## config.mk

```make
export PLATFORM = asap7
export DESIGN_NAME = menu_sequencer
export DESIGN_NICKNAME = d
export VERILOG_FILES = /design/src/rtl/menu_sequencer.sv
export SDC_FILE = /design/constraint.sdc
export NUM_CORES = 1
export LEC_CHECK = 0
export ABC_AREA = 0
export BUFFER_PORTS_ARGS = -buffer_cell BUFx2_ASAP7_75t_R
export CAP_MARGIN = 20
export CORE_MARGIN = 0.5
export CORE_UTILIZATION = 53
export CORNER = WC
export CTS_CLUSTER_DIAMETER = 30
export DETAILED_ROUTE_END_ITERATION = 16
export HOLD_SLACK_MARGIN = 2.0
export PLACE_DENSITY = 0.8
export SLEW_MARGIN = 5
export SYNTH_ARGS = -nofsm -noshare
export SYNTH_HDL_FRONTEND = slang
export SYNTH_SLANG_ARGS = --single-unit
export TNS_END_PERCENT = 50
```

## constraint.sdc

```tcl
# times in ps, capacitances in fF
create_clock -name i_clk_pix -period 480 [get_ports i_clk_pix]
set_input_delay 96 -clock i_clk_pix [delete_from_list [all_inputs] [get_ports i_clk_pix]]
set_output_delay 96 -clock i_clk_pix [all_outputs]
set_load 0.5 [all_outputs]
```

## src/rtl/menu_sequencer.sv

```systemverilog
// Title-screen sequencer: attract loop, three-item menu, confirm pause and launch
// speed ramp ending in a one-cycle game-start pulse. All outputs are registered.
module menu_sequencer #(
    parameter int AUTO_JUMP    = 96,
    parameter int IDLE_TIMEOUT = 600,
    parameter int LAUNCH_HOLD  = 60,
    parameter int SPD_ATTRACT  = 2,
    parameter int SPD_MAX      = 8
) (
    input  logic        i_clk_pix,
    input  logic        i_rst_n,
    input  logic        i_frame,
    input  logic [5:0]  i_key,
    output logic        o_run,
    output logic [15:0] o_run_speed,
    output logic        o_jump,
    output logic [1:0]  o_cursor,
    output logic [2:0]  o_state,
    output logic        o_start
);

    typedef enum logic [2:0] {
        ATTRACT = 3'd0,
        SELECT  = 3'd1,
        CONFIRM = 3'd2,
        LAUNCH  = 3'd3,
        DONE    = 3'd4
    } state_t;

    localparam logic [9:0]  JUMP_LAST    = 10'(AUTO_JUMP - 1);
    localparam logic [9:0]  IDLE_LAST    = 10'(IDLE_TIMEOUT - 1);
    localparam logic [9:0]  HOLD_LAST    = 10'(LAUNCH_HOLD - 1);
    localparam logic [9:0]  CONFIRM_LAST = 10'd31;
    localparam logic [9:0]  RAMP_LAST    = 10'd7;
    localparam logic [15:0] SPEED_ATT    = 16'(SPD_ATTRACT);
    localparam logic [15:0] SPEED_TOP    = 16'(SPD_MAX);
    localparam logic [5:0]  WAKE_KEYS    = 6'b01_0011;

    state_t      state_q, state_d;
    logic [9:0]  cnt_q, cnt_d;
    logic [5:0]  key_q, key_edge;
    logic        run_d, jump_d, start_d;
    logic [15:0] speed_d;
    logic [1:0]  cursor_d;

    assign key_edge = i_key & ~key_q;
    assign o_state  = state_q;

    always_comb begin
        // NOTE: every variable gets a default before the case so no path infers a latch.
        state_d  = state_q;
        cnt_d    = cnt_q;
        run_d    = o_run;
        speed_d  = o_run_speed;
        cursor_d = o_cursor;
        jump_d   = 1'b0;
        start_d  = 1'b0;
        unique case (state_q)
            ATTRACT: begin
                if (i_frame) begin
                    if (cnt_q == JUMP_LAST) begin
                        jump_d = 1'b1;
                        cnt_d  = '0;
                    end else begin
                        cnt_d = cnt_q + 10'd1;
                    end
                end
                if (|(key_edge & WAKE_KEYS)) begin
                    state_d  = SELECT;
                    run_d    = 1'b0;
                    cursor_d = 2'd0;
                    cnt_d    = '0;
                end
            end
            SELECT: begin
                // Key activity outranks the frame tick, so an edge on a timeout frame keeps the menu.
                if (key_edge[4]) begin
                    state_d = CONFIRM;
                    jump_d  = 1'b1;
                    cnt_d   = '0;
                end else if (key_edge[5]) begin
                    state_d = ATTRACT;
                    run_d   = 1'b1;
                    speed_d = SPEED_ATT;
                    cnt_d   = '0;
                end else if (|key_edge) begin
                    cnt_d = '0;
                    if (key_edge[0] && !key_edge[1])
                        cursor_d = (o_cursor == 2'd0) ? 2'd2 : o_cursor - 2'd1;
                    else if (key_edge[1] && !key_edge[0])
                        cursor_d = (o_cursor == 2'd2) ? 2'd0 : o_cursor + 2'd1;
                end else if (i_frame) begin
                    if (cnt_q == IDLE_LAST) begin
                        state_d = ATTRACT;
                        run_d   = 1'b1;
                        speed_d = SPEED_ATT;
                        cnt_d   = '0;
                    end else begin
                        cnt_d = cnt_q + 10'd1;
                    end
                end
            end
            CONFIRM: begin
                if (key_edge[5]) begin
                    state_d = SELECT;
                    cnt_d   = '0;
                end else if (i_frame) begin
                    if (cnt_q == CONFIRM_LAST) begin
                        state_d = LAUNCH;
                        run_d   = 1'b1;
                        speed_d = 16'd1;
                        cnt_d   = '0;
                    end else begin
                        cnt_d = cnt_q + 10'd1;
                    end
                end
            end
            LAUNCH: begin
                if (i_frame) begin
                    if (o_run_speed < SPEED_TOP) begin
                        if (cnt_q == RAMP_LAST) begin
                            speed_d = o_run_speed + 16'd1;
                            cnt_d   = '0;
                        end else begin
                            cnt_d = cnt_q + 10'd1;
                        end
                    end else if (cnt_q == HOLD_LAST) begin
                        state_d = DONE;
                        start_d = 1'b1;
                        cnt_d   = '0;
                    end else begin
                        cnt_d = cnt_q + 10'd1;
                    end
                end
            end
            DONE: begin
                run_d   = 1'b1;
                speed_d = SPEED_TOP;
            end
            default: state_d = ATTRACT;
        endcase
    end

    always_ff @(posedge i_clk_pix) begin
        // Sampled during reset too, so a key held through release yields no edge.
        key_q <= i_key;
        if (!i_rst_n) begin
            state_q     <= ATTRACT;
            cnt_q       <= '0;
            o_run       <= 1'b1;
            o_run_speed <= SPEED_ATT;
            o_jump      <= 1'b0;
            o_start     <= 1'b0;
            o_cursor    <= 2'd0;
        end else begin
            state_q     <= state_d;
            cnt_q       <= cnt_d;
            o_run       <= run_d;
            o_run_speed <= speed_d;
            o_jump      <= jump_d;
            o_start     <= start_d;
            o_cursor    <= cursor_d;
        end
    end

endmodule

```

==> results.sh <==
export IMPL_area_share_of_and_or_nand_nor_cells_after_synthesis_pct=36.65
export IMPL_timing_critical_path_from_type="register"
export IMPL_cts_hold_fix_buffers=0
export IMPL_antennaDiodeCount=0
export IMPL_ios=33
export IMPL_ff2ff_path_depth=6
export IMPL_static_leakage_power_nw=539.9
export IMPL_cts_num_sinks=40
export IMPL_worst_min_delay_path_category="in -> reg"
export IMPL_drtIter0Drc=71
export IMPL_synth_nets=300
export IMPL_timing_hold_worst_endpoint="key_q[2]"
export IMPL_syn_instance_count=291
export IMPL_cpMostUsedCell="OR3x1"
export IMPL_avgSynthCellArea_sq_um=0.1199
export IMPL_synth_compound_area_share_pct=18.60
export IMPL_dp_hpwl_microns=499.1
export IMPL_crit_fanout=4
export IMPL_timing_setup_tns_ps=0
export IMPL_worst_hold_path_stage_count=1
export IMPL_worst_hold_path_startpoint="i_key[2]"
export IMPL_insertion_delay_ps=82
export IMPL_numPortBuffers=32
export IMPL_status="completed"
export IMPL_layout_drive_gt1_share_pct=38.90
export IMPL_required_ps=538
export IMPL_htree_levels=2
export IMPL_design_core_area_sq_um=63.00
export IMPL_grt_ovf=0
export IMPL_route_final_wire_length_microns=664
export IMPL_maxCapViolCount=0
export IMPL_final_antenna_net_count=0
export IMPL_gp_routability_congestion=0.5293
export IMPL_wl_per_cell_microns=1.640
export IMPL_crit_slowest_cell="DFFHQNx1"
export IMPL_first_global_vias=2510
export IMPL_timing_final_hold_violations=0
export IMPL_synth_distinct_cells=35
export IMPL_final_period_utilization_pct=98.01
export IMPL_synth_adder_area_share_pct=0
export IMPL_global_route_wire_length_before_repair_microns=1058
export IMPL_share_of_the_yosys_chip_area_belonging_to_registers_pct=33.43
export IMPL_global_route_usage_total_pct=10.12
export IMPL_worstSetupPathType="reg -> reg"
export IMPL_fin_crit_ps=470.5
export IMPL_timing_rr_end="o_run_speed[3]"
export IMPL_async_flop_share_pct=0
export IMPL_clock_path_buffers=2
export IMPL_total_die_area_sq_um=83.05
export IMPL_skew_ps=8.458
export IMPL_vias_after_detailed_routing=2807
export IMPL_clock_tree_from_tritoncts="built"
export IMPL_yosysWarnings=1
export IMPL_detail_route_first_pass_iterations=4
export IMPL_ff2ff_setup_slack_ps=10
export IMPL_dominant_combinational_cell_family_by_area_after_synthesis="simple AND/OR/NAND/NOR gates"
export IMPL_finalMaxSlewViolations=0
export IMPL_postSynthRegisterBits=40
export IMPL_r2r_start="cnt_q[1]"
export IMPL_power_ir_vdd_worst_uv=1927
export IMPL_endpoint_kind="register"
export IMPL_drc=0
export IMPL_timing_slew_headroom_pct=59.09
export IMPL_final_hold_worst_slack_ps=9.439
export IMPL_grt_setup_unrepaired="false"
export IMPL_p_per_area_nw_per_um2=7640
export IMPL_timing_worst_slew_pin_value_ps=130.9
export IMPL_highest_attainable_clock_frequency_mhz=2126
export IMPL_post_synth_instance_area_sq_um=34.89
export IMPL_area_delta_synth_final_pct=18.14
export IMPL_critical_path_max_stage_delay_ps=104
export IMPL_placement_rows=29
export IMPL_worst_setup_hold_path_clk_slew_ps=60
export IMPL_setup_viol=0
export IMPL_dominantRegCellSynth="DFFHQNx1"
export IMPL_floorplan_initialDensity_pct=55.38
export IMPL_synth_xor_xnor_area_share_pct=1.379
export IMPL_timing_critical_path_arrival_ps=529
export IMPL_die_width_microns=9.113
export IMPL_via_per_inst=6.931
export IMPL_grt_start_max_net_pins=27
export IMPL_fp_dieH_microns=9.113
export IMPL_tritoncts_num_buffers=5
export IMPL_crit_chain="OR5x1, OR4x1, OA21x2, OR3x1, OR3x1, AOI21x1"
export IMPL_layout_nets=355
export IMPL_cts_root_buf="BUFx2"
[repair_timing]
action	CTS	global route
endpoints found under the setup margin	0	14
setup buffers	0	1
gates resized for setup	0	2
[Yosys cell counts, types with 4 or more instances]
cell type	count	area, sq um
AND2x2	12	1.050
AND3x1	20	1.750
AND4x1	11	1.123
AND5x1	13	1.516
AO21x1	11	0.9623
AO221x1	4	0.5832
AOI21x1	6	0.6998
BUFx2	10	0.7290
BUFx3	5	0.4374
DFFHQNx1	40	11.66
INVx1	42	1.837
NAND2x1	12	1.050
NOR2x1	20	1.750
OA211x2	9	1.050
OA21x2	15	1.531
OR2x2	11	0.9623
OR3x1	16	1.400
OR4x1	7	0.7144
OR5x1	6	0.6998
[worst max-delay path, delay by kind of cell, from the launching register on]
family	cells	cell delay, ps
simple gates	4	271
compound gates	2	72
flops	1	104
[power breakdown]
part | leakage (nW) | internal, mW | total, mW | switching (mW)
clock | 15.0 | 0.0232 | 0.0497 | 0.0265
combinational | 418 | 0.0813 | 0.172 | 0.0904
sequential | 107 | 0.0876 | 0.0930 | 0.00532
[metrics by stage]
step                area [sq um]  total power [mW]  utilization, %  std cells  worst slack [ps]
finish                     41.22            0.3149           65.42        405             9.531
global route               41.22            0.3247           65.42        405             1.910
detailed placement         40.01            0.2626           63.50        395            -13.91
floorplan                  35.06            0.2382               -        291            -6.020
CTS                        40.88            0.3098           64.89        403             5.575
global placement           40.01            0.2614           63.50        395            -6.678
[cells in the final DEF, fill, tap and decap left out, types with 4 or more instances in the layout]
master    count
AO221x1       4
AO21x1       10
BUFx6f        4
OA211x2       9
AND4x1       11
OA21x2       15
AND2x2       12
OR2x2        11
NAND2x1      12
OR5x1         6
AND5x1       13
AOI21x1       6
DFFHQNx1     40
BUFx2        65
OR3x1        16
AND3x1       20
NOR2x1       20
OR4x1         7
INVx1        40
[metal layers]
metal	routed length, microns	vias up	global-route usage [%]
M7	0	-	0
M6	0	0	0
M5	16	0	3.217
M4	65	29	2.214
M3	319	183	19.78
M2	262	1452	23.92
M1	-	1143	-
[state kept, by name, indices dropped and copies added (netlist names)]
| signal | cells |
|---|---|
| o_run | 1 |
| cnt_q | 10 |
| o_run_speed | 16 |
| o_start | 1 |
| o_cursor | 2 |
| key_q | 6 |
| o_state | 3 |
| o_jump | 1 |
[worst max-delay path by stage]
stage	start	end	slack, ps	depth (start not counted)
6_report	cnt_q[1]	o_run_speed[3]	10	6
5_1_grt	o_state[1]	cnt_q[1]	2	6
3_5_place_dp	i_key[0]	cnt_q[1]	-14	8
3_3_place_gp	i_key[0]	cnt_q[1]	-7	8
2_1_floorplan	i_key[0]	cnt_q[4]	-6	9
4_1_cts	cnt_q[1]	o_run_speed[2]	6	7
[logic make-up (layout without fill, tap and decap cells)]
logic type	after synthesis	count (layout)
buffers and inverters	61	116
AND/OR/NAND/NOR	132	132
AO/OA/AOI/OAI	55	56
flip-flops	40	40
XOR/XNOR	3	3
[layout make-up]
cell class	count	area, sq um
fillers	370	21.78
multi-input cells	191	20.00
flip-flops and latches	40	11.66
repair buffers	65	5.045
inverters	43	1.939
well taps	58	1.691
clock buffers	7	0.7727
clock inverters	1	0.1021
Power figures use the tool's default switching activity.
